`src/rtl/code_loader.sv`:
```
// Program loader: parses a 16-bit big-endian word count, then assembles
// big-endian instruction words from a byte stream and writes them to code memory.
module code_loader #(
    parameter int ADDR_W         = 9,
    parameter int MAX_WORDS      = 512,
    parameter int TIMEOUT_CYCLES = 100000
) (
    input  logic              clk,
    input  logic              rst_n,
    input  logic [7:0]        in_data,
    input  logic              in_valid,
    output logic              in_ready,
    input  logic              reload,
    output logic              code_w_en,
    output logic [ADDR_W-1:0] code_addr_in,
    output logic [15:0]       code_in,
    output logic              run,
    output logic              busy,
    output logic              err,
    output logic [ADDR_W:0]   words_loaded
);

    localparam int CNT_W = $clog2(TIMEOUT_CYCLES + 1);

    typedef enum logic [2:0] {
        LEN_HI, LEN_LO, DATA_HI, DATA_LO, WRITE, RUN, ERR
    } state_t;

    state_t            state, next_state;
    logic [7:0]        len_hi;
    logic [15:0]       len;
    logic [7:0]        data_hi;
    logic [ADDR_W-1:0] addr;
    logic [CNT_W-1:0]  idle_cnt;
    logic              started;

    logic              xfer;
    logic [15:0]       len_new;
    logic              len_bad;
    logic              last_word;
    logic              timed_out;
    logic              idle_state;

    assign xfer       = in_valid && in_ready;
    assign len_new    = {len_hi, in_data};
    assign len_bad    = (len_new == 16'd0) || (32'(len_new) > MAX_WORDS);
    assign last_word  = (32'(addr) == (32'(len) - 32'd1));
    assign timed_out  = (idle_cnt == CNT_W'(TIMEOUT_CYCLES - 1));
    assign idle_state = (state == LEN_LO) || (state == DATA_HI) || (state == DATA_LO);

    // Next-state and Moore outputs; reload overrides everything, including a pending write.
    always_comb begin
        next_state = state;
        in_ready   = 1'b0;
        code_w_en  = 1'b0;
        run        = 1'b0;
        busy       = 1'b0;
        err        = 1'b0;
        case (state)
            LEN_HI: begin
                in_ready = 1'b1;
                busy     = started;
                if (xfer) next_state = LEN_LO;
            end
            LEN_LO: begin
                in_ready = 1'b1;
                busy     = 1'b1;
                if (xfer)           next_state = len_bad ? ERR : DATA_HI;
                else if (timed_out) next_state = ERR;
            end
            DATA_HI: begin
                in_ready = 1'b1;
                busy     = 1'b1;
                if (xfer)           next_state = DATA_LO;
                else if (timed_out) next_state = ERR;
            end
            DATA_LO: begin
                in_ready = 1'b1;
                busy     = 1'b1;
                if (xfer)           next_state = WRITE;
                else if (timed_out) next_state = ERR;
            end
            WRITE: begin
                busy       = 1'b1;
                code_w_en  = 1'b1;
                next_state = last_word ? RUN : DATA_HI;
            end
            RUN:     run = 1'b1;
            ERR:     err = 1'b1;
            default: next_state = LEN_HI;
        endcase
        if (reload) begin
            next_state = LEN_HI;
            code_w_en  = 1'b0;
        end
    end

    // Datapath registers; write address/data are captured on the low-byte transfer
    // so they stay stable through WRITE and hold afterwards.
    always_ff @(posedge clk or negedge rst_n) begin
        if (!rst_n) begin
            state        <= LEN_HI;
            len_hi       <= '0;
            len          <= '0;
            data_hi      <= '0;
            addr         <= '0;
            idle_cnt     <= '0;
            started      <= 1'b0;
            words_loaded <= '0;
            code_addr_in <= '0;
            code_in      <= '0;
        end else begin
            state <= next_state;
            if (reload) begin
                addr         <= '0;
                words_loaded <= '0;
                idle_cnt     <= '0;
            end else begin
                if (xfer) begin
                    started  <= 1'b1;
                    idle_cnt <= '0;
                    case (state)
                        LEN_HI:  len_hi <= in_data;
                        LEN_LO: begin
                            len  <= len_new;
                            addr <= '0;
                        end
                        DATA_HI: data_hi <= in_data;
                        DATA_LO: begin
                            code_in      <= {data_hi, in_data};
                            code_addr_in <= addr;
                        end
                        default: ;
                    endcase
                end else if (idle_state) begin
                    idle_cnt <= idle_cnt + 1'b1;
                end else begin
                    idle_cnt <= '0;
                end
                if (state == WRITE) begin
                    addr         <= addr + 1'b1;
                    words_loaded <= words_loaded + 1'b1;
                end
            end
        end
    end

endmodule

```
`config.mk`:
```
export PLATFORM = ihp-sg13g2
export DESIGN_NAME = code_loader
export DESIGN_NICKNAME = d
export VERILOG_FILES = /design/src/rtl/code_loader.sv
export SDC_FILE = /design/constraint.sdc
export NUM_CORES = 1
export LEC_CHECK = 0
export BUFFER_PORTS_ARGS = -buffer_cell sg13g2_buf_2
export CORE_MARGIN = 20
export CORE_UTILIZATION = 30
export DETAILED_ROUTE_END_ITERATION = 12
export HOLD_SLACK_MARGIN = 0.15
export PLACE_DENSITY = 0.5
export SETUP_SLACK_MARGIN = 0.3
export SYNTH_ARGS = -nofsm -noshare
export SYNTH_HDL_FRONTEND = slang
export SYNTH_SLANG_ARGS = --single-unit
```
`constraint.sdc`:
```
create_clock -name clk -period 1.37 [get_ports clk]
set_clock_uncertainty 0.1 [all_clocks]
set_input_delay 0.411 -clock clk [delete_from_list [all_inputs] [get_ports clk]]
set_output_delay 0.411 -clock clk [all_outputs]
set_load 0.02 [all_outputs]
```
==> out/results.ini, run 1 <==
[status]
run_status=finished, violations left
violated_checks=max-fanout violations, negative setup slack

[worst_setup_path]
timing_worst_setup_path_type=reg -> reg
path_delay_family=buffers and inverters
worst_setup_path_start_kind=flip-flop
crit_path_cell_trace=nor2_2 > buf_1 > buf_1 > buf_1 > buf_1 > buf_2 > buf_2 > buf_2 > buf_2 > buf_2 > buf_2 > nand2_2 > buf_8 > mux2_1
worst_setup_path_end_kind=flip-flop
cp_slowest_cell=sg13g2_dfrbpq_2
register_to_register_path_setup_slack_ps=-120
crit_path_max_fanout=8
critical_path_required_ps=1450
critical-path-top-cell-by-count=sg13g2_buf_2
crit_path_arrival_time_ps=1570
slowest_delay_ps=200
crit_buf_inv=11

[timing]
drv_fanout=1
fmax_mhz=670.7
setup_total_negative_slack_ps=-1134
period_needed_ps=1491
final_hold_viol_count=0
setup_slack_ps=-121.0
slew_headroom=0.9127
final-max-slew-violation-count=0
final_worst_path_cycle_share=1.088
grt_setup_unrepaired=yes
setup_viol_count_final=12
worst-slew-pin-transition_ps=218.9

[clocking]
root_buffer=sg13g2_buf_8
cts_hold_buffers=0
clk_latency_ps=300
cts_tree=built
htree_num_levels=4
tritoncts.num_buffers=17
path_clk_slew_ps=30
cts.path.max_buffers=2
cts_num_sinks=97

[synth]
synth_cells=404
mappedNetlistArea_um2=8248
synthFlopType=sg13g2_dfrbpq_1
yosys_warnings=1
syn_area_per_cell_um2=20.42
synth_sequential_area_ratio=0.5761
postSynthRegisterBits=97
synth_cell_type_count=31
synthesis.nets=416

[floorplan]
die_height_um=205.8
core.rowCount=43
die-area_um2=42360
boundaryPins=52
tapcell.inserted=0
start_util=0.3064
core_area_um2=26920
die_x_um=205.8

[grt]
grt_util_metal4=0
first_global_vias=3734
pin_count_of_the_biggest_net_entering_global_routing=17
antenna_found_initial=0
globalRoutemetal3Util=0.08669
busiest_layer=Metal2
grt_pass1_wl_um=24460
grt.total_usage=0.05173
use_metal2=0.1243
grt_remaining_overflow=0

[placement]
gp_routability_congestion=0.5000
dp_slack_ps=-103.4
dp_hpwl_um=11130
place.port_buffers=51

[cells_and_area]
mostFrequentLayoutCells=93 x sg13g2_buf_1, 60 x sg13g2_buf_8, 58 x sg13g2_mux2_1, 51 x sg13g2_dfrbpq_1, 46 x sg13g2_dfrbpq_2
fillerInstances=1572
mostFrequentLayoutCell=sg13g2_buf_1
multi_input_area_um2=3300
seq_area_um2=4835
diodes_inserted=0
finalCoreUtilization=0.4410
drive_gt1_frac=0.3550
layout_nets=613
synthToLayoutAreaGrowth_pct=43.91

[power_and_ir_drop]
fin_total_pwr_uw=8549
powerDensity_nw_per_um2=720.2
peakVddDrop_uv=9959
power.static_leakage_uw=1.051

[min_path]
hp-class=reg -> reg

[routing]
ant_nets=0
viasPerCell=5.669
drcViolationCount=0
dr.first_iter.drc_count=143
finalWirelength_um=15920
drt_first_pass_iters=4
post_drt_wl_per_cell_um=25.92
dr_total_vias=3481

[job]
timing.max_cap.violations=0

[what timing repair did]
| item | CTS | global route |
|---|---|---|
| cloned | 0 | 0 |
| pin swaps | 26 | 23 |
| setup buffers | 63 | 20 |
| endpoints found under the setup margin | 132 | 132 |
| resized for setup | 127 | 35 |
[cell families (layout without fill, tap and decap cells)]
group                  Yosys count  after routing  share of synthesized area
AO/OA/AOI/OAI                   45             45                    0.05190
XOR/XNOR                        34             34                    0.05983
buffers and inverters           38            248                    0.04444
flip-flops                      97             97                     0.5761
multiplexers                    58             58                     0.1276
AND/OR/NAND/NOR                132            132                     0.1401
[metal layers]
layer / up-vias / wire length, µm
Metal2: 1586 / 8379
Metal1: 1867 / -
Metal4: 0 / 134
Metal3: 28 / 7401
Metal5: - / 0
[report_power, final]
group / internal, µW / switching, µW / total, µW
logic: 696 / 407 / 1100
clock network: 1780 / 876 / 2660
registers: 4530 / 258 / 4790
[layout make-up]
cell class / instances / area share
Inverter: 14 / 0.007643
Clock inverter: 15 / 0.006879
Timing Repair Buffer: 202 / 0.2369
Sequential cell: 97 / 0.4074
Multi-Input combinational cell: 269 / 0.2780
Clock buffer: 17 / 0.06313
[Yosys cell counts (all sizes together) (9+ instances only)]
cell type / number / area, µm²
nand3: 11 / 99.79
mux2: 58 / 1052
buf: 24 / 290.3
nand4: 9 / 97.98
a21oi: 16 / 145.2
inv: 14 / 76.20
nor3: 11 / 107.0
xor2: 18 / 261.3
xnor2: 16 / 232.2
nor4: 9 / 108.9
nor2: 46 / 333.8
dfrbpq: 97 / 4752
nand2: 23 / 170.6
o21ai: 22 / 199.6
[worst paths after layout]
kind | start | endpoint | depth (start not counted)
worst min register to register | addr[7]$_DFFE_PN0P_ | addr[7]$_DFFE_PN0P_ | 1
worst max-delay path | state[1]$_DFFE_PN0P_ | len_hi[4]$_DFFE_PN0P_ | 14
worst max register to register | state[1]$_DFFE_PN0P_ | len_hi[4]$_DFFE_PN0P_ | 14
max in group asynchronous | rst_n | len_hi[4]$_DFFE_PN0P_ | 3
worst min-delay path | addr[7]$_DFFE_PN0P_ | addr[7]$_DFFE_PN0P_ | 1
min in group asynchronous | rst_n | len[2]$_DFFE_PN0P_ | 1
[state kept, by name, summed over array words and instances (netlist names)]
| signal | flops |
|---|---|
| code_addr_in | 9 |
| state | 3 |
| code_in | 16 |
| len | 16 |
| started | 1 |
| data_hi | 8 |
| len_hi | 8 |
| idle_cnt | 17 |
| words_loaded | 10 |
| addr | 9 |
[stage by stage]
step	instances	hold WS (ps)	area [µm²]
floorplan	404	159.6	8553
finish	614	186.4	11870
detailed placement	499	175.6	9212
global placement	499	172.3	9212
CTS	594	187.1	11540
global route	614	199.1	11870
(Power assumes the default switching activity.)
==> run 2, diff against run 1 <==
--- a/config.mk
+++ b/config.mk
@@ -6,6 +6,7 @@
 export NUM_CORES = 1
 export LEC_CHECK = 0
 export BUFFER_PORTS_ARGS = -buffer_cell sg13g2_buf_2
+export CORE_ASPECT_RATIO = 1.25
 export CORE_MARGIN = 20
 export CORE_UTILIZATION = 30
 export DETAILED_ROUTE_END_ITERATION = 12
==> out/results.ini, run 2 (synthesis gave the netlist of run 1 again) <==
[worst_setup_path]
critical_path_required_ps=860
crit_buf_inv=2
crit_path_arrival_time_ps=890
register_to_register_path_setup_slack_ps=0
crit_path_max_fanout=4
worst_setup_path_end_kind=output pin
cp_slowest_cell=sg13g2_dfrbpq_2
crit_path_cell_trace=buf_1 > nor2b_2 > and2_2 > buf_8
worst_setup_path_start_kind=flip-flop
crit-reg2reg-launch=state[0]$_DFFE_PN0P_
slowest_delay_ps=200
path_delay_family=simple AND/OR/NAND/NOR gates
timing_worst_setup_path_type=reg -> out
critical_path.reg2reg.endpoint=words_loaded[9]$_DFFE_PN0P_
r2r_cells=8

[routing]
dr.first_iter.drc_count=100
finalWirelength_um=15990
drcViolationCount=0
ant_nets=0
post_drt_wl_per_cell_um=26.21
viasPerCell=5.702
dr_total_vias=3478
drt_first_pass_iters=4

[floorplan]
boundaryPins=52
core_area_um2=26820
core.rowCount=48
die-area_um2=42440
tapcell.inserted=0
start_util=0.3075
die_height_um=225.4
die_x_um=188.3

[cells_and_area]
synthToLayoutAreaGrowth_pct=41.62
fillerInstances=1588
layout_nets=609
drive_gt1_frac=0.3475
diodes_inserted=0
largest_register=idle_cnt
mostFrequentLayoutCells=110 x sg13g2_buf_1, 58 x sg13g2_mux2_1, 55 x sg13g2_buf_8, 49 x sg13g2_dfrbpq_2, 48 x sg13g2_dfrbpq_1
largest_reg_flops=17
mostFrequentLayoutCell=sg13g2_buf_1
largest_registers=idle_cnt (17), code_in (16), len (16)

[clocking]
root_buffer=sg13g2_buf_8
path_clk_slew_ps=30
cts_num_sinks=97
cts_tree=built
clk_latency_ps=310
htree_num_levels=4
cts.path.max_buffers=2
tritoncts.num_buffers=17
cts_hold_buffers=0

[power_and_ir_drop]
powerDensity_nw_per_um2=730.1
peakVddDrop_uv=6731
fin_total_pwr_uw=8528
power.static_leakage_uw=1.046

[grt]
grt_remaining_overflow=0
grt_pass1_wl_um=24790
grt.total_usage=0.05193
antenna_found_initial=0
pin_count_of_the_biggest_net_entering_global_routing=17
first_global_vias=3701

[timing]
slew_headroom=0.9011
final_worst_path_cycle_share=1.025
period_needed_ps=1404
drv_fanout=1
setup_slack_ps=-34.06
grt_setup_unrepaired=yes
setup_total_negative_slack_ps=-63.85
final_hold_viol_count=0
setup_viol_count_final=4
fmax_mhz=712.2
final-max-slew-violation-count=0
worst-slew-pin-transition_ps=247.9

[status]
violated_checks=max-fanout violations, negative setup slack
run_status=finished, violations left

[min_path]
worstHoldPathCells=2
worstHoldEndpoint=code_addr_in[7]$_DFFE_PN0P_
hp-class=reg -> reg
hold_start=code_addr_in[7]$_DFFE_PN0P_

[placement]
place.port_buffers=51
dp_hpwl_um=11180
gp_routability_congestion=0.5273

[job]
timing.max_cap.violations=0

## run 2: changes by cell type in the layout (fill, tap and decap cells not counted), sizes merged
cell	delta
buf	-4
## run 2: worst max-delay path by stage
stage          cells past startpoint  slack (ps)            startpoint                          end
6_report                           4         -30  state[0]$_DFFE_PN0P_                          run
4_1_cts                            5         -30  state[0]$_DFFE_PN0P_                         busy
3_5_place_dp                       7         -20                reload       code_in[0]$_DFFE_PN0P_
3_3_place_gp                       7           4                reload          addr[2]$_DFFE_PN0P_
5_1_grt                            4        -130  state[0]$_DFFE_PN0P_                          run
2_1_floorplan                      8          20                reload  code_addr_in[0]$_DFFE_PN0P_
## run 2: power breakdown
part / internal (µW) / switching (µW)
registers: 4530 / 254
logic: 678 / 411
clock network: 1780 / 873
total: 6990 / 1540
## run 2: final cells by class
type                            count  area, µm²  area share
Inverter                           14      90.72    0.007766
Sequential cell                    97       4841      0.4144
Clock buffer                       17      749.3     0.06415
Timing Repair Buffer              198       2567      0.2198
Clock inverter                     15      81.65    0.006990
Multi-Input combinational cell    269       3351      0.2869
## run 2: worst reg2reg max path, stage by stage (launching register included)
cell	delay, ps
sg13g2_dfrbpq_2	190
sg13g2_nand2b_2	120
sg13g2_buf_1	80
sg13g2_buf_2	70
sg13g2_nor4_2	130
sg13g2_and3_2	190
sg13g2_nand4_1	150
sg13g2_xor2_1	140
sg13g2_nor2_1	60
## run 2: stage by stage
step	cell area (µm²)	instances	hold slack [ps]	util	setup slack, ps
after floorplan	8553	404	159.6	-	20.08
after global placement	9177	497	169.4	0.3421	4.188
after detailed placement	9177	497	170.6	0.3421	-21.36
after CTS	11160	575	194.3	0.4161	-26.97
after global routing	11680	610	210.6	0.4355	-131.9
final	11680	610	196.8	0.4355	-34.06
## run 2: repair_timing
action,in CTS,in global routing
gates resized for setup,123,28
setup buffers,46,35
setup endpoints to repair,130,134
gates cloned,0,0
pin swaps,22,29
## run 2: metal layers
layer	global-route usage	vias to the layer above	routed length [µm]
Metal5	0	-	0
Metal4	0.0003155	0	185
Metal3	0.08274	48	7097
Metal2	0.1299	1567	8704
Metal1	-	1863	-
